$ cat config.mk
export PLATFORM = asap7
export DESIGN_NAME = fifo_write_ctrl
export DESIGN_NICKNAME = d
export VERILOG_FILES = /design/src/rtl/fifo_write_ctrl.sv
export SDC_FILE = /design/constraint.sdc
export NUM_CORES = 1
export LEC_CHECK = 0
export ABC_AREA = 1
export BUFFER_PORTS_ARGS = -buffer_cell BUFx2_ASAP7_75t_R
export CORE_MARGIN = 1
export CORE_UTILIZATION = 30
export CORNER = BC
export CTS_CLUSTER_SIZE = 8
export DETAILED_ROUTE_END_ITERATION = 7
export PLACE_DENSITY_LB_ADDON = 0.08
export SLEW_MARGIN = 40
export SYNTH_ARGS = -nofsm -noshare
export SYNTH_HDL_FRONTEND = slang
export SYNTH_SLANG_ARGS = --single-unit
$ cat constraint.sdc
# times in ps, capacitances in fF
create_clock -name clk -period 250 [get_ports clk]
set_clock_uncertainty 20 [all_clocks]
set_input_delay 12.5 -clock clk [delete_from_list [all_inputs] [get_ports clk]]
set_output_delay 12.5 -clock clk [all_outputs]
set_load 2 [all_outputs]
$ cat src/rtl/fifo_write_ctrl.sv
// fifo_write_ctrl: turns debounced button edges into FIFO write strobes.
// A single request writes the switch value once; a burst request writes the
// sequence 1..N, one entry per TICK_CYCLES interval. Requests or burst steps
// that meet a full FIFO are dropped and reported on overflow.
//
// Strobe interface: wr_en is a one-cycle write strobe and wr_data is valid in
// the same cycle. There is no back-pressure handshake; fifo_full is the only
// flow control and is checked in the cycle the write decision is made.
module fifo_write_ctrl #(
    parameter int WIDTH       = 4,
    parameter int TICK_CYCLES = 100000000,
    parameter int TIMER_W     = 27
) (
    input  logic             clk,
    input  logic             rst_edge,
    input  logic             wr_edge,
    input  logic             write_more_edge,
    input  logic [WIDTH-1:0] data_in,
    input  logic             fifo_full,
    output logic             wr_en,
    output logic [WIDTH-1:0] wr_data,
    output logic             busy,
    output logic             done,
    output logic             overflow
);

    typedef enum logic {
        IDLE  = 1'b0,
        BURST = 1'b1
    } state_t;

    localparam logic [TIMER_W-1:0] TICK_LAST = TIMER_W'(TICK_CYCLES - 1);

    state_t             state, state_n;
    logic [TIMER_W-1:0] timer, timer_n;
    logic [WIDTH-1:0]   count, count_n;
    logic [WIDTH-1:0]   iter, iter_n;
    logic [WIDTH-1:0]   iter_inc;
    logic               wr_en_n, done_n, overflow_n, busy_n;
    logic [WIDTH-1:0]   wr_data_n;

    assign iter_inc = iter + WIDTH'(1);

    // Register state, counters and every output; reset returns to an idle, quiet block.
    always_ff @(posedge clk or posedge rst_edge) begin
        if (rst_edge) begin
            state    <= IDLE;
            timer    <= '0;
            count    <= '0;
            iter     <= '0;
            wr_en    <= 1'b0;
            wr_data  <= '0;
            busy     <= 1'b0;
            done     <= 1'b0;
            overflow <= 1'b0;
        end else begin
            state    <= state_n;
            timer    <= timer_n;
            count    <= count_n;
            iter     <= iter_n;
            wr_en    <= wr_en_n;
            wr_data  <= wr_data_n;
            busy     <= busy_n;
            done     <= done_n;
            overflow <= overflow_n;
        end
    end

    // Next-state and next-output decisions; pulses default low, wr_data holds.
    always_comb begin
        state_n    = state;
        timer_n    = timer;
        count_n    = count;
        iter_n     = iter;
        wr_en_n    = 1'b0;
        wr_data_n  = wr_data;
        done_n     = 1'b0;
        overflow_n = 1'b0;
        // busy trails the state by one cycle, so it rises the cycle after entry
        busy_n     = (state == BURST);

        case (state)
            IDLE: begin
                if (write_more_edge) begin
                    // a burst request swallows a simultaneous single request
                    if (fifo_full) begin
                        overflow_n = 1'b1;
                    end else if (data_in != '0) begin
                        count_n = data_in;
                        iter_n  = '0;
                        timer_n = '0;
                        state_n = BURST;
                    end
                end else if (wr_edge) begin
                    if (fifo_full) begin
                        overflow_n = 1'b1;
                    end else begin
                        wr_en_n   = 1'b1;
                        wr_data_n = data_in;
                    end
                end
            end

            BURST: begin
                // wr_edge is deliberately ignored while a burst runs
                if (write_more_edge) begin
                    // restart outranks a tick landing in the same cycle
                    if (fifo_full) begin
                        overflow_n = 1'b1;
                        state_n    = IDLE;
                    end else if (data_in == '0) begin
                        state_n = IDLE;
                    end else begin
                        count_n = data_in;
                        iter_n  = '0;
                        timer_n = '0;
                    end
                end else if (timer == TICK_LAST) begin
                    timer_n = '0;
                    if (fifo_full) begin
                        overflow_n = 1'b1;
                        state_n    = IDLE;
                    end else begin
                        wr_en_n   = 1'b1;
                        wr_data_n = iter_inc;
                        iter_n    = iter_inc;
                        if (iter_inc == count) begin
                            done_n  = 1'b1;
                            state_n = IDLE;
                        end
                    end
                end else begin
                    timer_n = timer + TIMER_W'(1);
                end
            end

            default: state_n = IDLE;
        endcase
    end

endmodule

==> results of run 1 <==
==> final timing paths <==
check,startpoint,end,slack (ps),cells past startpoint
hold reg to reg,iter[3]$_DFFE_PP0P_,iter[3]$_DFFE_PP0P_,27,3
hold / removal,rst_edge,wr_data[3]$_DFFE_PP0P_,3,6
min in group clk,write_more_edge,overflow$_DFF_PP0_,4,5
max in group asynchronous,rst_edge,done$_DFF_PP0_,157,7
setup reg to reg,timer[0]$_DFFE_PP0P_,timer[14]$_DFFE_PP0P_,14,9
setup / recovery,timer[0]$_DFFE_PP0P_,timer[14]$_DFFE_PP0P_,14,9
==> cell families after synthesis <==
logic type | Yosys count | synth area share [%]
DFF | 44 | 37.0
buffers and inverters | 58 | 6.21
xor gates and xnor gates | 16 | 5.69
AOI/OAI and AO/OA | 52 | 12.5
and+or+nand+nor | 179 | 38.5
other | 1 | 0.0971
==> cells in the mapped netlist <==
master / count
NOR2x1: 73
INVx1: 52
NAND2x1: 49
DFFASRHQNx1: 44
OAI21x1: 22
AND2x2: 17
XOR2x2: 14
AO21x1: 13
NAND3x1: 11
AND3x1: 10
AOI21x1: 10
NOR3x1: 7
OA21x2: 6
BUFx2: 4
NOR2x2: 4
NAND2x2: 2
OR2x2: 2
OR4x1: 2
XNOR2x2: 2
AND4x1: 1
AO22x1: 1
BUFx3: 1
BUFx6f: 1
OR3x1: 1
TIEHIx1: 1
==> final cells by class <==
cell class | instances | area (um2)
inverter | 52 | 2.27
timing repair buffer | 62 | 4.88
tap | 90 | 2.62
tie | 44 | 1.92
fill | 763 | 93.7
sequential | 44 | 16.7
clock inverter | 2 | 0.146
multi-input combinational | 247 | 25.5
clock buffer | 5 | 0.510
==> metrics by stage <==
step	total power, uW	instance area (um2)	setup WS, ps	setup TNS [ps]	std cells
4_1_cts	538	54.3	4.17	0	543
3_3_place_gp	379	51.5	7.27	0	507
3_5_place_dp	379	51.5	5.95	0	507
6_report	534	54.6	13.6	0	546
2_1_floorplan	345	46.9	-2.05	-6.41	393
5_1_grt	558	54.6	3.87	0	546
==> state kept, by name (all words and copies together) (netlist names) <==
name / count
wr_en: 1
busy_n: 1
iter: 4
timer: 27
busy: 1
wr_data: 4
overflow: 1
done: 1
count: 4
==> placed cells by master (no fill, tap or decap) <==
cell type	instances
AND2x2	17
AND3x1	10
AND4x1	1
AO21x1	13
AO22x1	1
AOI21x1	10
BUFx2	45
BUFx3	15
BUFx4	5
BUFx6f	2
DFFASRHQNx1	44
INVx1	52
INVx3	2
NAND2x1	49
NAND2x2	2
NAND3x1	11
NOR2x1	73
NOR2x2	4
NOR3x1	7
OA21x2	6
OAI21x1	22
OR2x2	2
OR3x1	1
OR4x1	2
TIEHIx1	44
XNOR2x2	2
XOR2x2	14
==> layer usage <==
metal	track usage [%]	vias to the layer above	share of wire, %
M6	0	0	0
M5	1.20	0	1.2
M1	-	1245	-
M3	12.3	61	51
M4	1.74	11	3.7
M7	0	-	0
M2	13.1	1727	44
==> worst register-to-register path: cells and delay by family, from the launching register on <==
family          cells  stage delay [ps]
compound gates      2               32
buf+inv             1               19
flops               1               56
simple gates        6               97
==> report_power, final <==
part / internal, uW / switching (uW) / total, uW
combinational: 78.5 / 103 / 181
clock: 52.6 / 92.6 / 145
sequential: 193 / 14.8 / 208
==> timing repair <==
action                                  in CTS  in global routing
resized for setup                            0                  0
hold endpoints to repair                    33                  0
hold buffers                                29                  0
endpoints found under the setup margin       0                 11
setup buffers                                0                  3
==> flow_summary.ini, run 1 <==
[routing]
drc = 0
ant_nets = 0
m2Wirelength_um = 415
vias_per_cell = 5.58
avgRoutedWirePerCell_um = 1.73
drtIter0Drc = 38
wirelength_um = 946
wl_m3_um = 483
via_count = 3044
m4_length_um = 35
drtPass1Iterations = 3

[floorplanning]
pin_count = 17
die-area_um2 = 203
initial_utilization_pct = 30.4
core_um2 = 148
rows = 45
dieWidth_um = 14.3
die_h_um = 14.3

[clocking]
cts_htree_levels = 2
ctsLongestPathBuffers = 2
clock_sinks = 44
cts_root_buffer = BUFx4
clk_pin_slew_ps = 21
cts_buffers = 5
clkLatencyLatePin_ps = 44
cts_tree = built

[power_and_ir_drop]
leakage_uw = 0.0264
ir_worst_vdd_mv = 2.42
p_per_area_mw_per_mm2 = 9790

[finish]
synthToLayoutAreaGrowth_pct = 21.1
diodes = 0
drive_above_1_share_pct = 25.4
nets = 465
fin_util_pct = 36.8

[sta]
fmax_mhz = 4230
period_needed_ps = 236
hold_ws_ps = 3.20
hold_viol_final = 0
grt_setup_unrepaired = no
max_slew_margin_pct = 83.1
min_period_over_period_pct = 94.6
final-setup-viol-count = 0
drv_slew = 0
tightest_slew_ps = 54.1

[global_route]
grtUsageTotal_pct = 5.86
grt_pass1_vias = 2900
grt_max_degree = 28
grt_pass1_wl_um = 1500
grt_overflow_total = 0

[critical_path]
cpMostUsedCell = NOR2x2
critPathSlowestCell = DFFASRHQNx1
cp-start-kind = flop
arrival_ps = 247
crit_fanout = 9
worstSetupEndpointType = flop
crit_chain = NOR2x2 > NAND2x2 > NOR2x2 > NAND2x2 > NOR2x1 > AOI21x1 > NOR2x2 > BUFx6f > AOI21x1
critPathRequiredTime_ps = 261
slowest_delay_ps = 56
cp_top_family = simple AND/OR/NAND/NOR gates
worst-path-buf-inv = 1
critPathKind = reg2reg

[synthesis]
synth_cell_types = 25
synth_top_area_cell = DFFASRHQNx1
seq_area_frac_synth_pct = 37.0
ys_warn_count = 1
syn_area_per_cell_um2 = 0.129
syn_area_um2 = 45.1
ys_seq_elements = 44
synthCells = 350
synth_top_area_share_pct = 37.0
synthTopCellsByArea = DFFASRHQNx1 37%, NOR2x1 14%, NAND2x1 9.5%

[place]
place.port_buffers = 16
place_hpwl_um = 710
gp_congestion = 0.527

[status]
status = finished, final reports clean

[job]
maxCapViolations = 0

[worst_hold_path]
hold_class = in2async
(Power assumes the default switching activity.)
==> run 2, diff against run 1 <==
--- a/config.mk
+++ b/config.mk
@@ -6,13 +6,12 @@
 export NUM_CORES = 1
 export LEC_CHECK = 0
 export ABC_AREA = 1
-export BUFFER_PORTS_ARGS = -buffer_cell BUFx2_ASAP7_75t_R
-export CORE_MARGIN = 1
+export BUFFER_PORTS_ARGS = -buffer_cell BUFx3_ASAP7_75t_R
+export CORE_MARGIN = 1.2
 export CORE_UTILIZATION = 30
 export CORNER = BC
 export CTS_CLUSTER_SIZE = 8
 export DETAILED_ROUTE_END_ITERATION = 7
-export PLACE_DENSITY_LB_ADDON = 0.08
 export SLEW_MARGIN = 40
 export SYNTH_ARGS = -nofsm -noshare
 export SYNTH_HDL_FRONTEND = slang
==> run 2 against run 1 <==
Against the previous run:
- clock power is 44% higher
- sequential share of layout area is 0.32 points lower
- count of clock-buffer cells in the layout is 3 higher
- hold slack worse by 2.1 ps
- power is 12% higher
- register-to-register slack worse by 4 ps
- via count is 1.0% higher
- flip-flop and latch count stayed put
- critical endpoint is now timer[4]$_DFFE_PP0P_
==> flow_summary.ini, run 2 (synthesis results as in run 1) <==
[power_and_ir_drop]
leakage_uw = 0.0270
p_total_uw = 601
p_per_area_mw_per_mm2 = 10900
ir_worst_vdd_mv = 2.53

[sta]
fmax_mhz = 4160
grt_setup_unrepaired = no
final-setup-viol-count = 0
hold_viol_final = 0
drv_slew = 0
min_period_over_period_pct = 96.1
tightest_slew_ps = 58.5
period_needed_ps = 240
max_slew_margin_pct = 81.7

[critical_path]
slowest_delay_ps = 56
cpMostUsedCell = NOR2x2
r2r_cells = 9
critPathSlowestCell = DFFASRHQNx1
endpoint = timer[4]$_DFFE_PP0P_
worstSetupStartpoint = timer[0]$_DFFE_PP0P_
reg2reg_slack_ps = 10
crit_fanout = 6
crit_chain = NOR2x2 > NAND2x2 > NOR2x2 > NAND2x2 > NOR2x1 > AOI21x1 > NOR2x2 > BUFx3 > NOR3x1
cp-start-kind = flop
critPathRequiredTime_ps = 261
r2r_start = timer[0]$_DFFE_PP0P_
worst_r2r_endpoint = timer[4]$_DFFE_PP0P_
critPathKind = reg2reg
worstSetupEndpointType = flop
arrival_ps = 251

[finish]
final_common_cell = NOR2x1
fin_cells = 542
final_cell_mix = 73 x NOR2x1, 52 x INVx1, 49 x NAND2x1
diodes = 0
nFillCells = 704
nets = 462
largest_register_ff_count = 27
top_register = timer
synthToLayoutAreaGrowth_pct = 22.4
drive_above_1_share_pct = 25.3

[clocking]
clk_pin_slew_ps = 19
cts_root_buffer = BUFx4
cts_tree = built
clock_sinks = 44
cts_buffers = 5
cts_htree_levels = 2
clkLatencyLatePin_ps = 43
ctsLongestPathBuffers = 2

[routing]
drtIter0Drc = 27
wirelength_um = 837
vias_per_cell = 5.67
drtPass1Iterations = 4
ant_nets = 0
via_count = 3075
drc = 0
avgRoutedWirePerCell_um = 1.54

[floorplanning]
initial_utilization_pct = 31.1
core_um2 = 145
die_h_um = 14.7
pin_count = 17
die-area_um2 = 215
dieWidth_um = 14.7
rows = 44

[place]
dp.cells = 500
place.port_buffers = 16
place_hpwl_um = 640
gp_congestion = 0.563

[status]
status = finished, final reports clean

[global_route]
grt_pass1_wl_um = 1370
grt_pass1_vias = 2797
grt_max_degree = 28
grtUsageTotal_pct = 4.97
grt_overflow_total = 0

[job]
maxCapViolations = 0

[worst_hold_path]
hold_class = in2async
run 2: cell types whose count changed in the layout (fill, tap and decap cells not counted):
cell,before,now
INVx3,2,0
NAND3x2,0,1
BUFx6f,2,3
BUFx12,0,2
BUFx2,45,30
BUFx3,15,26
BUFx8,0,1
NAND3x1,11,10
run 2: critical path: cells and delay by family (launching register included):
kind / cells / cell delay, ps
buffers and inverters: 1 / 22
DFF: 1 / 56
AOI/OAI and AO/OA: 1 / 16
and+or+nand+nor: 7 / 111
run 2: worst min-delay path by stage:
stage / endpoint / slack (ps) / startpoint / depth (start not counted)
2_1_floorplan: overflow$_DFF_PP0_ / -8 / fifo_full / 1
3_3_place_gp: overflow$_DFF_PP0_ / 6 / fifo_full / 2
3_5_place_dp: overflow$_DFF_PP0_ / 6 / fifo_full / 2
4_1_cts: overflow$_DFF_PP0_ / 0.2 / wr_edge / 5
5_1_grt: overflow$_DFF_PP0_ / 3 / wr_edge / 5
6_report: timer[7]$_DFFE_PP0P_ / 1 / rst_edge / 6
run 2: where the power goes:
part | internal (uW) | leakage, uW | switching (uW)
combinational | 81.5 | 0.0214 | 101
clock | 120 | 0.000989 | 88.8
sequential | 193 | 0.00456 | 16.7
run 2: per-layer routing:
metal  wire length [um]  track usage (%)  vias to the layer above
M6                    0                0                        0
M2                  373             12.5                     1733
M1                    -                -                     1239
M4                   57             1.37                        8
M7                    0                0                        -
M5                    8            0.793                        0
M3                  397             9.52                       95
run 2: repair_timing:
item / 4_1_cts / 5_1_grt
endpoints found under the setup margin: 0 / 10
setup buffers: 0 / 4
hold buffers: 30 / 0
hold endpoints to repair: 36 / 0
gates resized for setup: 0 / 1
run 2: area by class of cell:
cell class	count	area (um2)	share of cell area, %
repair buffers	59	4.90	8.88
clock buffers	8	1.15	2.09
inverters	52	2.27	4.12
flip-flops and latches	44	16.7	30.2
multi-input cells	247	25.7	46.5
well taps	88	2.57	4.65
tie cells	44	1.92	3.49
run 2: metrics by stage:
stage	setup WS (ps)	hold WS (ps)	utilization, %	setup TNS, ps	instance area [um2]
after global placement	11.5	6.35	35.3	0	51.2
final	9.84	1.09	38.1	0	55.2
after global routing	1.18	2.72	38.1	0	55.2
after floorplan	-2.05	-8.17	-	-6.41	46.9
after CTS	3.94	0.171	37.6	0	54.6
after detailed placement	6.31	6.15	35.3	0	51.2
==> run 3, diff against run 2 <==
--- a/config.mk
+++ b/config.mk
@@ -7,7 +7,6 @@
 export LEC_CHECK = 0
 export ABC_AREA = 1
 export BUFFER_PORTS_ARGS = -buffer_cell BUFx3_ASAP7_75t_R
-export CORE_MARGIN = 1.2
 export CORE_UTILIZATION = 30
 export CORNER = BC
 export CTS_CLUSTER_SIZE = 8
==> run 3 against run 2 <==
Against the previous run:
- the run now ends with negative hold slack unresolved
- hold slack worse by 3.2 ps
- clock power is 23% lower
- final cell count is 0.18% lower
- first-iteration DRC count is 96% higher
- routed wire length is 1.3% higher
- power is 8.5% lower
- critical path type unchanged
- critical endpoint is now timer[19]$_DFFE_PP0P_
==> flow_summary.ini, run 3 (synthesis results as in run 1) <==
[global_route]
grt_pass1_vias = 2904
grt_pass1_wl_um = 1410
grtUsageTotal_pct = 5.29
grt_overflow_total = 0
grt_max_degree = 45

[sta]
fmax_mhz = 4170
grt_setup_unrepaired = no
period_needed_ps = 240
tightest_slew_ps = 107
hold_viol_final = 3
final-setup-viol-count = 0
max_slew_margin_pct = 66.5
min_period_over_period_pct = 96.0
drv_slew = 0
hold_ws_ps = -2.12

[status]
violations = negative hold slack
status = finished, violations left

[critical_path]
worst-path-buf-inv = 0
crit_chain = NOR2x2 > NAND3x1 > NOR2x1 > NAND2x1 > NOR2x1 > XOR2x2 > NOR2x1
cp-start-kind = flop
cp_top_family = simple AND/OR/NAND/NOR gates
critPathKind = reg2reg
worstSetupEndpointType = flop
crit_fanout = 5
slowest_delay_ps = 56
arrival_ps = 250
cpMostUsedCell = NOR2x1
critPathRequiredTime_ps = 260
r2r_start = timer[0]$_DFFE_PP0P_
critPathSlowestCell = DFFASRHQNx1
worstSetupStartpoint = timer[0]$_DFFE_PP0P_

[clocking]
cts_tree = built
ctsResizeCount = 0
clkLatencyLatePin_ps = 43
cts_buffers = 5
cts_root_buffer = BUFx4
clk_pin_slew_ps = 19
clock_sinks = 44
cts_htree_levels = 2
ctsLongestPathBuffers = 2

[power_and_ir_drop]
leakage_uw = 0.0263
ir_worst_vdd_mv = 2.78
p_per_area_mw_per_mm2 = 10100

[floorplanning]
rows = 45
pin_count = 17
core_um2 = 148
initial_utilization_pct = 30.4
dieWidth_um = 14.3
die_h_um = 14.3
die-area_um2 = 203

[finish]
final_cell_mix = 73 x NOR2x1, 52 x INVx1, 49 x NAND2x1
diodes = 0
final_common_cell = NOR2x1
synthToLayoutAreaGrowth_pct = 20.8
largest_register_ff_count = 27
top_register = timer
nFillCells = 737
finalInstanceArea_um2 = 54.4
nets = 459
drive_above_1_share_pct = 24.6

[place]
place.port_buffers = 16
gp_congestion = 0.548
place_area_um2 = 51.2
place_hpwl_um = 638

[routing]
wl_m3_um = 419
avgRoutedWirePerCell_um = 1.57
drc = 0
m4_length_um = 61
vias_per_cell = 5.65
wirelength_um = 848
m2Wirelength_um = 356
ant_nets = 0
drtIter0Drc = 53
via_count = 3057
drtPass1Iterations = 3

[worst_hold_path]
hold_class = in2async

[job]
maxCapViolations = 0
-- run 3: cell count changes in the layout (fill, tap and decap cells not counted) --
cell     delta
BUFx3       +2
BUFx6f      -2
BUFx12      -2
NAND3x2     -1
BUFx2       -1
NAND3x1     +1
-- run 3: power by group --
part / leakage (uW) / switching (uW) / internal, uW
clock network: 0.000620 / 84.8 / 76.2
logic: 0.0211 / 99.5 / 79.6
registers: 0.00456 / 16.6 / 193
-- run 3: stage by stage --
step | worst slack, ps | std cells | util [%] | TNS [ps] | power [uW]
final | 9.91 | 541 | 36.7 | 0 | 550
after global placement | 11.8 | 502 | 34.6 | 0 | 376
after CTS | 5.00 | 537 | 36.4 | 0 | 550
after detailed placement | 7.64 | 502 | 34.6 | 0 | 378
after floorplan | -2.05 | 393 | - | -6.41 | 345
after global routing | 1.27 | 541 | 36.7 | 0 | 572
-- run 3: area by class of cell --
cell class | instances | area [um2] | area share, %
clock buffers | 8 | 0.831 | 1.53
inverters | 52 | 2.27 | 4.18
multi-input cells | 247 | 25.5 | 46.9
flip-flops and latches | 44 | 16.7 | 30.6
well taps | 90 | 2.62 | 4.82
tie cells | 44 | 1.92 | 3.54
repair buffers | 56 | 4.56 | 8.38
-- run 3: worst paths after layout --
kind                                          to  slack (ps)  cells after the start
max                        timer[19]$_DFFE_PP0P_          10                      7
min                          iter[2]$_DFFE_PP0P_          -2                      5
max reg2reg                timer[19]$_DFFE_PP0P_          10                      7
min reg2reg                  iter[3]$_DFFE_PP0P_          27                      3
max in group asynchronous  timer[17]$_DFFE_PP0P_         182                      5
min in group clk              overflow$_DFF_PP0_           3                      5
-- run 3: timing repair --
action,in CTS,in global routing
setup buffers,0,4
setup endpoints to repair,0,11
hold buffers,27,0
endpoints found under the hold margin,63,0
-- run 3: metal layers --
metal / vias up / GRT usage, % / share of wire [%]
M1: 1234 / - / -
M2: 1708 / 12.6 / 42
M3: 104 / 10.6 / 49
M4: 11 / 1.47 / 7.2
M5: 0 / 0.877 / 1.2
M6: 0 / 0 / 0
M7: - / 0 / 0
-- run 3: tightest hold or removal path: cells and delay by family --
family   cells  cell delay, ps
buf+inv      5              78
